--- src/rtl/local_mean_threshold.sv ---
// Adaptive-threshold front end: for every pixel, floor of the 3x3 clamped-window mean of the
// grayscale image, written in raster order to the threshold memory at one pixel per 11 clocks.
module local_mean_threshold #(
    parameter int WIDTH_BITS  = 7,
    parameter int HEIGHT_BITS = 7
) (
    input  logic                   clock,
    input  logic                   reset,
    input  logic                   iStart,
    output logic [WIDTH_BITS-1:0]  oImageCol,
    output logic [HEIGHT_BITS-1:0] oImageRow,
    input  logic [7:0]             iImageData,
    output logic [WIDTH_BITS-1:0]  oThresholdCol,
    output logic [HEIGHT_BITS-1:0] oThresholdRow,
    output logic [7:0]             oThresholdData,
    output logic                   oThresholdWren,
    output logic                   busy,
    output logic                   finished
);

    localparam logic [WIDTH_BITS-1:0]  COL_ONE = 1;
    localparam logic [WIDTH_BITS-1:0]  COL_MAX = '1;
    localparam logic [HEIGHT_BITS-1:0] ROW_ONE = 1;
    localparam logic [HEIGHT_BITS-1:0] ROW_MAX = '1;

    typedef enum logic [2:0] {
        S_IDLE,
        S_READ,
        S_LAST,
        S_WRITE,
        S_DONE
    } state_t;

    state_t                  r_state;
    state_t                  w_next_state;
    logic [WIDTH_BITS-1:0]   r_x;
    logic [HEIGHT_BITS-1:0]  r_y;
    logic [1:0]              r_dx;        // 0,1,2 encode dx = -1,0,+1
    logic [1:0]              r_dy;
    logic [11:0]             r_acc;
    logic                    r_busy;
    logic                    r_finished;

    logic [WIDTH_BITS-1:0]   w_tap_col;
    logic [HEIGHT_BITS-1:0]  w_tap_row;
    logic                    w_start;
    logic                    w_first_tap;
    logic                    w_last_tap;
    logic                    w_last_pixel;
    logic [23:0]             w_prod;
    logic [7:0]              w_quot;

    assign w_start      = iStart && !r_busy && (r_state == S_IDLE || r_state == S_DONE);
    assign w_first_tap  = (r_dx == 2'd0) && (r_dy == 2'd0);
    assign w_last_tap   = (r_dx == 2'd2) && (r_dy == 2'd2);
    assign w_last_pixel = (r_x == COL_MAX) && (r_y == ROW_MAX);

    // acc*7282>>16 equals floor(acc/9) for every acc up to 9*255.
    assign w_prod = {12'd0, r_acc} * 24'd7282;
    assign w_quot = 8'(w_prod >> 16);

    // Window taps clamp to the image border instead of reading outside it.
    always_comb begin
        w_tap_col = r_x;
        w_tap_row = r_y;
        if (r_dx == 2'd0 && r_x != '0)
            w_tap_col = r_x - COL_ONE;
        else if (r_dx == 2'd2 && r_x != COL_MAX)
            w_tap_col = r_x + COL_ONE;
        if (r_dy == 2'd0 && r_y != '0)
            w_tap_row = r_y - ROW_ONE;
        else if (r_dy == 2'd2 && r_y != ROW_MAX)
            w_tap_row = r_y + ROW_ONE;
    end

    always_ff @(posedge clock) begin
        if (reset)
            r_state <= S_IDLE;
        else
            r_state <= w_next_state;
    end

    // NOTE: every output of this block gets a default first so no path infers a latch.
    always_comb begin
        w_next_state   = r_state;
        oImageCol      = '0;
        oImageRow      = '0;
        oThresholdCol  = '0;
        oThresholdRow  = '0;
        oThresholdData = '0;
        oThresholdWren = 1'b0;
        case (r_state)
            S_IDLE, S_DONE: begin
                if (w_start)
                    w_next_state = S_READ;
            end
            S_READ: begin
                oImageCol = w_tap_col;
                oImageRow = w_tap_row;
                if (w_last_tap)
                    w_next_state = S_LAST;
            end
            S_LAST: begin
                w_next_state = S_WRITE;
            end
            S_WRITE: begin
                oThresholdWren = 1'b1;
                oThresholdCol  = r_x;
                oThresholdRow  = r_y;
                oThresholdData = w_quot;
                w_next_state   = w_last_pixel ? S_DONE : S_READ;
            end
            default: w_next_state = S_IDLE;
        endcase
    end

    // NOTE: sequential state uses non-blocking assignments so all registers update together.
    always_ff @(posedge clock) begin
        if (reset) begin
            r_x        <= '0;
            r_y        <= '0;
            r_dx       <= '0;
            r_dy       <= '0;
            r_acc      <= '0;
            r_busy     <= 1'b0;
            r_finished <= 1'b0;
        end else begin
            case (r_state)
                S_IDLE, S_DONE: begin
                    if (w_start) begin
                        r_busy     <= 1'b1;
                        r_finished <= 1'b0;
                        r_x        <= '0;
                        r_y        <= '0;
                        r_dx       <= '0;
                        r_dy       <= '0;
                        r_acc      <= '0;
                    end else if (r_state == S_DONE && r_busy) begin
                        // One retire cycle after the final write before reporting completion.
                        r_busy     <= 1'b0;
                        r_finished <= 1'b1;
                    end
                end
                S_READ: begin
                    if (!w_first_tap)
                        r_acc <= r_acc + {4'd0, iImageData};
                    if (w_last_tap) begin
                        r_dx <= '0;
                        r_dy <= '0;
                    end else if (r_dx == 2'd2) begin
                        r_dx <= '0;
                        r_dy <= r_dy + 2'd1;
                    end else begin
                        r_dx <= r_dx + 2'd1;
                    end
                end
                S_LAST: begin
                    r_acc <= r_acc + {4'd0, iImageData};
                end
                S_WRITE: begin
                    r_acc <= '0;
                    if (r_x == COL_MAX) begin
                        r_x <= '0;
                        r_y <= r_y + ROW_ONE;
                    end else begin
                        r_x <= r_x + COL_ONE;
                    end
                end
                default: ;
            endcase
        end
    end

    assign busy     = r_busy;
    assign finished = r_finished;

endmodule

--- config.mk ---
export PLATFORM = ihp-sg13g2
export DESIGN_NAME = local_mean_threshold
export DESIGN_NICKNAME = d
export VERILOG_FILES = /design/src/rtl/local_mean_threshold.sv
export SDC_FILE = /design/constraint.sdc
export NUM_CORES = 1
export LEC_CHECK = 0
export BUFFER_PORTS_ARGS = -buffer_cell sg13g2_buf_1
export CORE_ASPECT_RATIO = 0.8
export CORE_MARGIN = 25
export CORE_UTILIZATION = 60
export DETAILED_ROUTE_END_ITERATION = 16
export PLACE_DENSITY = 0.78
export SLEW_MARGIN = 20
export SYNTH_ARGS = -nofsm -noshare
export SYNTH_HDL_FRONTEND = slang
export SYNTH_SLANG_ARGS = --single-unit
--- constraint.sdc ---
create_clock -name clock -period 2.96 [get_ports clock]
set_input_delay 0.296 -clock clock [delete_from_list [all_inputs] [get_ports clock]]
set_output_delay 0.296 -clock clock [all_outputs]
set_load 0.005 [all_outputs]
==> results of run 1 <==
==> logic make-up after synthesis <==
| family | after synthesis |
|---|---|
| AOI/OAI and AO/OA | 240 |
| xor gates and xnor gates | 89 |
| buffers and inverters | 123 |
| DFF | 35 |
| muxes | 4 |
| other | 1 |
| and+or+nand+nor | 372 |
==> cell type report <==
class,count,area (um^2)
tie cells,35,254
flip-flops and latches,35,1730
multi-input cells,705,7090
inverters,36,201
clock buffers,9,212
fillers,793,4140
clock inverters,5,27.2
repair buffers,218,1870
==> report_power, final <==
group / switching (mW) / internal, mW
Sequential: 0.00992 / 0.656
Clock: 0.142 / 0.228
Combinational: 0.232 / 0.169
Total: 0.384 / 1.05
==> worst max-delay path, cell delays in order, from the launching register on <==
cell and delay [ns]:
dfrbpq_2 0.23, xor2_1 0.22, a221oi_1 0.13, or2_1 0.15, and2_1 0.08, a221oi_1 0.14, buf_2 0.12, buf_1 0.07
buf_1 0.09, nand2_1 0.11, a21oi_2 0.12, o21ai_1 0.08, o21ai_1 0.11, a22oi_1 0.13, o21ai_1 0.13, a21o_1 0.16
a21oi_2 0.07, or3_1 0.14, a21oi_1 0.08, buf_2 0.09
==> registers in the layout, summed over array words and instances (netlist names) <==
name / cells
busy: 1
finished: 1
r_acc: 12
r_dx: 2
r_dy: 2
r_state: 3
r_x: 7
r_y: 7
==> how the worst min path moves through the flow <==
stage / from / end / slack (ns) / cells past startpoint
after floorplan: finished / finished / 0.31 / 2
after global placement: finished / finished / 0.32 / 2
after detailed placement: finished / finished / 0.33 / 2
after CTS: reset / r_dy[0] / 0.33 / 2
after global routing: reset / r_dy[0] / 0.35 / 2
final: reset / r_dy[0] / 0.34 / 2
==> metal layers <==
layer	track usage [%]	wire length [um]	up-vias
Metal5	0	34	-
Metal4	0.230	1590	4
Metal3	15.3	10500	332
Metal2	23.8	11300	2977
Metal1	-	-	3241
==> synthesized netlist by cell type, drive strengths merged (8+ instances only) <==
master	n	share of area [%]
nor2	114	8.5
a21oi	87	8.3
buf	87	8.7
o21ai	86	8.0
nand2	72	5.4
xnor2	64	9.5
and2	41	3.8
inv	36	2.0
dfrbpq	35	18
nor3	27	2.5
a22oi	26	2.9
nand2b	26	2.5
nor2b	25	2.4
xor2	25	3.7
nand3	22	2.1
a21o	21	2.7
a221oi	20	3.0
or2	14	1.3
nand3b	8	1.0
==> what timing repair did <==
item                       4_1_cts  5_1_grt
setup buffers                   27       46
pin swaps                       19       53
setup endpoints to repair        7        8
gates resized for setup         20       84
==> impl_metrics.csv, run 1 <==
group,metric,value,unit
status,outcome,"finished, final reports clean",
synth,synth_compound_gate_area_share,24.9,%
synth,yosys.area_share.simple,32.4,%
die,die_w,192,um
die,die-area,31500,um^2
setup_path,r2r_end,"r_acc[11]",
global_routing,grt_remaining_overflow,0,
drt,final_antenna_net_count,0,
setup_path,r2r_cells,16,
drt,viasPerCell,6.28,
pwr,p_total,1.44,mW
setup_path,cp-endpoint,"oThresholdData[7]",
setup_path,reg2reg_from,"r_acc[1]",
setup_path,cp-startpoint,"r_acc[1]",
pwr,ir_worst_vdd,0.00450,V
setup_path,worstSetupStartpointType,"register",
global_routing,grt_first_pass_wirelength,36.4,mm
clock_tree,clock-sinks,35,
clock_tree,cts_root_buf,"buf_8",
clock_tree,htree_levels,3,
cells_and_area,nets,1051,
drt,routed-via-count,6554,
min_path,hold_class,"in -> reg",
global_routing,grt_max_degree,9,
sta,maxSlewHeadroom,87.5,%
placed_design,post-place-ws,-0.0397,ns
drt,firstDrtPassIters,5,
synth,yosysUniqueCellTypes,36,
synth,ys_ff_latch,35,
drt,wl_per_cell,22.5,um
synth,syn_inst,864,
synth,synth_mux_area_share,0.951,%
clock_tree,clkLatencyLatePin,0.17,ns
setup_path,r2r_slack,0.77,ns
sta,finalHoldWorstSlack,0.339,ns
cells_and_area,drive_gt1_share,11.1,%
sta,finalHoldViolCount,0,
synth,ys_seq_area_share,17.6,%
sta,setup_ws,0.0570,ns
placed_design,port_buffers,49,
sta,setup_viol,0,
setup_path,arrival,2.61,ns
sta,finalMaxSlewViolations,0,
synth,synth_area,9730,um^2
die,start_util,62.7,%
drt,wl,23.4,mm
sta,finalSetupTns,0,ns
drt,remaining_drc_errors,0,
sta,skew,0.00339,ns
run,drv_cap,0,
pwr,powerDensity,126,nW/um^2
placed_design,place_congestion,0.570,
setup_path,cp-end-kind,"output pin",
cells_and_area,n_antenna_cell,0,
die,core,15500,um^2
sta,period_share,98.1,%
die,num_tap_cells,0,
global_routing,antenna_found_initial,0,
cells_and_area,final_area,11400,um^2
synth,synth_area_per_cell,11.3,um^2
sta,fmax,0.344,GHz
synth,synth_comb_area_leader,"simple AND/OR/NAND/NOR gates",
die,fp-row-count,29,
setup_path,crit_path_max_fanout,5,
cells_and_area,final_common_cell,"buf_1",
pwr,cellLeakagePower,317,nW
synth,synth_xor_area_share,13.3,%
sta,fanout_violations,0,
clock_tree,clkTransAtPathRegs,0.03,ns
sta,worst-slew-pin-transition,0.314,ns
clock_tree,cts_made_buffers,9,
global_routing,track_usage,9.59,%
placed_design,dp_hpwl,17.9,mm
clock_tree,cts.hold.buffers_added,0,
setup_path,cp.required,2.66,ns
cells_and_area,final_util,73.3,%
die,die_h,164,um
cells_and_area,syn_to_final_growth,17.0,%
clock_tree,cts_tree,"done",
synth,synthFlopType,"dfrbpq_1",
synth,yosysWarnings,1,
placed_design,dpl_cell_area,10200,um^2
setup_path,criticalPathCategory,"reg -> out",
cells_and_area,stdcell_count,1043,
die,ioPinCount,50,
global_routing,grt_pass1_vias,6070,
sta,rsz0062_at_grt,"true",
clock_tree,cts_max_path_buffers,2,
drt,dr.first_iter.drc_count,508,
sta,period_needed,2.90,ns
cells_and_area,final_cell_mix,"160 x buf_1, 107 x nor2_1, 86 x o21ai_1, 75 x a21oi_1, 66 x nand2_1",
placed_design,placed_cells,957,
No activity file was read; power rests on OpenSTA's default activity.
==> run 2, diff against run 1 <==
--- a/config.mk
+++ b/config.mk
@@ -10,7 +10,7 @@
 export CORE_MARGIN = 25
 export CORE_UTILIZATION = 60
 export DETAILED_ROUTE_END_ITERATION = 16
-export PLACE_DENSITY = 0.78
+export PLACE_DENSITY_LB_ADDON = 0.1
 export SLEW_MARGIN = 20
 export SYNTH_ARGS = -nofsm -noshare
 export SYNTH_HDL_FRONTEND = slang
==> run 2 against run 1 <==
Via count barely moved; critical path type unchanged; cell count increased by 0.77%; clock skew hardly changed; register-to-register slack got worse by 0.61 ns; critical path depth decreased by 1; design area is 0.29% higher; highest routed layer unchanged; die area is the same.
==> impl_metrics.csv, run 2 (synthesis results as in run 1) <==
group,metric,value,unit
setup_path,criticalPathCategory,"reg -> out",
drt,viasPerCell,6.24,
cells_and_area,syn_to_final_growth,17.3,%
global_routing,grt_max_degree,9,
drt,routed-via-count,6553,
cells_and_area,final_util,73.5,%
die,die-area,31500,um^2
placed_design,dp_hpwl,17.9,mm
min_path,hp-start,"reset",
drt,firstDrtPassIters,7,
cells_and_area,drive_gt1_share,10.3,%
pwr,cellLeakagePower,314,nW
clock_tree,cts_root_buf,"buf_8",
clock_tree,clkLatencyLatePin,0.17,ns
placed_design,port_buffers,49,
min_path,holdPathStages,2,
global_routing,grt_first_pass_wirelength,36.3,mm
drt,remaining_drc_errors,0,
global_routing,track_usage,9.53,%
setup_path,worstSetupStartpointType,"register",
sta,setup_viol,0,
die,start_util,62.7,%
drt,dr.first_iter.drc_count,687,
cells_and_area,top_regs,"r_acc: 12 flops, r_x: 7 flops, r_y: 7 flops",
clock_tree,cts_tree,"done",
die,core,15500,um^2
drt,wl_per_cell,22.6,um
cells_and_area,final_cell_mix,"173 x buf_1, 108 x nor2_1, 86 x o21ai_1, 76 x a21oi_1, 68 x nand2_1",
sta,fmax,0.340,GHz
pwr,p_total,1.43,mW
setup_path,crit_path_max_fanout,7,
sta,worst-slew-pin-transition,0.362,ns
die,ioPinCount,50,
setup_path,reg2reg_from,"r_acc[2]",
min_path,hold_class,"in -> reg",
setup_path,arrival,2.65,ns
cells_and_area,nFillCells,780,
run,drv_cap,0,
sta,skew,0.00302,ns
sta,period_share,99.4,%
sta,finalMaxSlewViolations,0,
drt,final_antenna_net_count,0,
sta,finalSetupTns,0,ns
global_routing,grt_remaining_overflow,0,
cells_and_area,final_common_cell,"buf_1",
placed_design,place_congestion,0.531,
cells_and_area,nets,1059,
sta,period_needed,2.94,ns
cells_and_area,seqCellArea,1730,um^2
sta,maxSlewHeadroom,85.6,%
die,num_tap_cells,0,
clock_tree,clock-sinks,35,
cells_and_area,final_area,11400,um^2
setup_path,r2r_slack,0.16,ns
cells_and_area,regMostFlops,"r_acc",
sta,finalHoldWorstSlack,0.309,ns
clock_tree,cts_max_path_buffers,2,
status,outcome,"finished, final reports clean",
cells_and_area,multiInputGateArea,7070,um^2
setup_path,cp.required,2.66,ns
placed_design,dpl_cell_area,10200,um^2
cells_and_area,largest_register_ff_count,12,
setup_path,cp-end-kind,"output pin",
die,die_w,192,um
global_routing,antenna_found_initial,0,
global_routing,grt_pass1_vias,5944,
cells_and_area,n_antenna_cell,0,
clock_tree,cts_made_buffers,9,
die,die_h,164,um
clock_tree,htree_levels,3,
clock_tree,cts.hold.buffers_added,0,
sta,fanout_violations,0,
pwr,powerDensity,126,nW/um^2
setup_path,r2r_cells,29,
drt,wl,23.7,mm
min_path,min_to,"r_dx[0]",
pwr,ir_worst_vdd,0.00510,V
sta,finalHoldViolCount,0,
setup_path,r2r_end,"r_acc[9]",
sta,rsz0062_at_grt,"true",
clock_tree,clkTransAtPathRegs,0.03,ns
die,fp-row-count,29,
-- run 2: cell count changes in the layout (fill, tap and decap cells not counted), sizes merged --
cell	before	now
buf	227	235
-- run 2: layout make-up --
| cell class | count | share of cell area, % |
|---|---|---|
| tie cells | 35 | 2.23 |
| clock buffers | 9 | 1.86 |
| flip-flops and latches | 35 | 15.2 |
| inverters | 36 | 1.81 |
| repair buffers | 226 | 16.7 |
| clock inverters | 5 | 0.238 |
| multi-input cells | 705 | 62.0 |
-- run 2: worst max-delay path, stage by stage, from the launching register on --
cell and delay (ns):
dfrbpq_2 0.25, buf_8 0.10, nor2_2 0.03, a21oi_2 0.08, xnor2_1 0.16, o21ai_1 0.14, o21ai_1 0.07, a221oi_1 0.27
xnor2_1 0.20, buf_2 0.15, o21ai_1 0.08, o21ai_1 0.12, a22oi_1 0.12, o21ai_1 0.16, a21o_1 0.17, a21oi_2 0.08
or3_1 0.15, a21oi_2 0.07, buf_2 0.09
-- run 2: layer usage --
layer | up-vias | wire (um) | track usage, %
Metal3 | 340 | 10400 | 15.2
Metal1 | 3259 | - | -
Metal4 | 4 | 1560 | 0.115
Metal5 | - | 13 | 0
Metal2 | 2950 | 11700 | 23.8
-- run 2: worst max path at each step --
stage,slack (ns),from,end,cells after the start
after CTS,0.002,r_acc[4],oThresholdData[5],17
after detailed placement,0.02,r_acc[4],oThresholdData[7],20
after global routing,-0.16,r_acc[8],oThresholdData[1],20
after global placement,0.10,r_acc[4],oThresholdData[7],20
after floorplan,0.45,r_acc[8],oThresholdData[7],16
final,0.02,r_acc[9],oThresholdData[7],18
-- run 2: what timing repair did --
action | CTS | global route
pin swaps | 17 | 49
cloned | 0 | 0
gates resized for setup | 19 | 78
setup endpoints to repair | 7 | 8
setup buffers | 19 | 61
-- run 2: power breakdown --
part	internal [mW]	switching, mW
clock network	0.228	0.139
registers	0.657	0.0123
logic	0.168	0.230
total	1.05	0.382
-- run 2: stage by stage --
stage	instances	worst slack, ns
after floorplan	898	0.445
after global placement	957	0.101
after detailed placement	957	0.0189
after CTS	990	0.00218
after global routing	1051	-0.157
final	1051	0.0179
==> run 3, diff against run 2 <==
--- a/config.mk
+++ b/config.mk
@@ -5,7 +5,7 @@
 export SDC_FILE = /design/constraint.sdc
 export NUM_CORES = 1
 export LEC_CHECK = 0
-export BUFFER_PORTS_ARGS = -buffer_cell sg13g2_buf_1
+export BUFFER_PORTS_ARGS = -buffer_cell sg13g2_buf_2
 export CORE_ASPECT_RATIO = 0.8
 export CORE_MARGIN = 25
 export CORE_UTILIZATION = 60
==> run 3 against run 2 <==
The flow now finishes with violations (setup timing); sequential cell count stayed put; cell count is 0.67% lower; sequential power hardly changed; wire length is 1.2% higher.
==> impl_metrics.csv, run 3 (synthesis results as in run 1) <==
group,metric,value,unit
cells_and_area,final_area,11500,um^2
cells_and_area,nets,1052,
setup_path,crit_path_max_fanout,6,
sta,setup_viol,1,
clock_tree,clkLatencyLatePin,0.17,ns
die,die_h,164,um
sta,period_share,103,%
sta,skew,0.00286,ns
sta,setup_ws,-0.0906,ns
drt,remaining_drc_errors,0,
clock_tree,cts_max_path_buffers,2,
die,fp-row-count,29,
die,die_w,192,um
run,drv_cap,0,
cells_and_area,drive_gt1_share,15.5,%
setup_path,r2r_cells,16,
drt,final_antenna_net_count,0,
sta,maxSlewHeadroom,86.5,%
global_routing,grt_max_degree,9,
clock_tree,cts_root_buf,"buf_8",
cells_and_area,stdcell_count,1044,
sta,finalHoldWorstSlack,0.264,ns
status,violations,"setup timing",
cells_and_area,top_regs,"r_acc: 12 flops, r_x: 7 flops, r_y: 7 flops",
drt,firstDrtPassIters,5,
setup_path,cp-startpoint,"r_acc[6]",
min_path,holdPathStages,2,
die,num_tap_cells,0,
sta,period_needed,3.05,ns
cells_and_area,final_common_cell,"buf_1",
placed_design,place_congestion,0.535,
pwr,powerDensity,126,nW/um^2
global_routing,grt_first_pass_wirelength,36.1,mm
global_routing,grt_remaining_overflow,0,
die,die-area,31500,um^2
clock_tree,clock-sinks,35,
sta,finalHoldViolCount,0,
sta,fanout_violations,0,
global_routing,track_usage,9.48,%
sta,finalMaxSlewViolations,0,
drt,drt-metal2-wl,11.9,mm
sta,finalSetupTns,-0.0906,ns
setup_path,arrival,2.75,ns
drt,highest-signal-layer,"Metal5",
placed_design,placed_cells,957,
setup_path,reg2reg_from,"r_acc[1]",
clock_tree,cts_made_buffers,9,
cells_and_area,nFillCells,772,
drt,wl_metal4,1.75,mm
global_routing,antenna_found_initial,0,
clock_tree,htree_levels,3,
sta,worst-slew-pin-transition,0.339,ns
global_routing,grt_pass1_vias,5879,
clock_tree,clkTransAtPathRegs,0.03,ns
drt,viasPerCell,6.34,
sta,fmax,0.328,GHz
cells_and_area,final_cell_mix,"116 x buf_1, 108 x nor2_1, 86 x o21ai_1, 83 x buf_2, 78 x a21oi_1",
setup_path,criticalPathCategory,"reg -> out",
status,outcome,"finished, violations left",
cells_and_area,n_antenna_cell,0,
min_path,hp-start,"reset",
pwr,ir_worst_vdd,0.00546,V
cells_and_area,final_util,74.3,%
setup_path,cp-end-kind,"output pin",
pwr,cellLeakagePower,315,nW
placed_design,dp_hpwl,18.1,mm
drt,dr.first_iter.drc_count,545,
cells_and_area,regMostFlops,"r_acc",
placed_design,dpl_cell_area,10300,um^2
die,core,15500,um^2
setup_path,cp.required,2.66,ns
die,start_util,62.7,%
drt,wl,24.0,mm
drt,routed-via-count,6620,
placed_design,port_buffers,49,
cells_and_area,syn_to_final_growth,18.5,%
drt,route.metal3.wl,10.2,mm
min_path,hold_class,"in -> reg",
cells_and_area,largest_register_ff_count,12,
setup_path,worstSetupStartpointType,"register",
sta,rsz0062_at_grt,"true",
clock_tree,cts_tree,"done",
die,ioPinCount,50,
drt,wl_per_cell,23.0,um
[run 3: cell type report]
| class | instances | area, um^2 | share of cell area, % |
|---|---|---|---|
| timing repair buffer | 219 | 2000 | 17.4 |
| multi-input combinational | 705 | 7090 | 61.5 |
| inverter | 36 | 218 | 1.89 |
| clock buffer | 9 | 212 | 1.84 |
| sequential | 35 | 1730 | 15.0 |
| tie | 35 | 254 | 2.20 |
| clock inverter | 5 | 27.2 | 0.236 |
[run 3: worst paths after layout]
| kind | end | slack (ns) |
|---|---|---|
| max | oThresholdData[1] | -0.09 |
| min | r_dx[0] | 0.26 |
| max reg2reg | r_acc[11] | 0.76 |
| min reg2reg | r_y[5] | 0.32 |
[run 3: metrics by stage]
| step | setup WS [ns] | power (mW) |
|---|---|---|
| after global routing | -0.311 | 1.52 |
| after detailed placement | 0.00303 | 0.991 |
| final | -0.0906 | 1.46 |
| after floorplan | 0.445 | 0.918 |
| after global placement | 0.0828 | 0.977 |
| after CTS | -0.00433 | 1.39 |
[run 3: layer usage]
metal | track usage (%) | vias to the layer above
Metal1 | - | 3247
Metal2 | 24.4 | 3002
Metal3 | 14.7 | 361
Metal4 | 0.0431 | 10
Metal5 | 0 | -
[run 3: critical path: stages, from the launching register on]
cell      delay [ns]
dfrbpq_2        0.23
buf_8           0.10
or2_1           0.14
nor4_2          0.16
a221oi_1        0.10
buf_2           0.13
buf_1           0.08
xnor2_1         0.19
nand4_1         0.16
o21ai_1         0.10
a221oi_1        0.12
a221oi_1        0.19
a21o_1          0.14
a221oi_1        0.10
a21oi_2         0.11
buf_1           0.10
xor2_1          0.10
nand2_1         0.07
xnor2_1         0.11
nor2_1          0.07
buf_2           0.09
[run 3: where the power goes]
| part | switching [mW] | internal [mW] |
|---|---|---|
| Combinational | 0.235 | 0.181 |
| Sequential | 0.0121 | 0.656 |
| Clock | 0.143 | 0.228 |
[run 3: what timing repair did]
action,CTS,global route
endpoints found under the hold margin,0,0
pin swaps,17,59
setup buffers,19,54
endpoints found under the setup margin,7,8
gates resized for setup,21,83
hold buffers,0,0
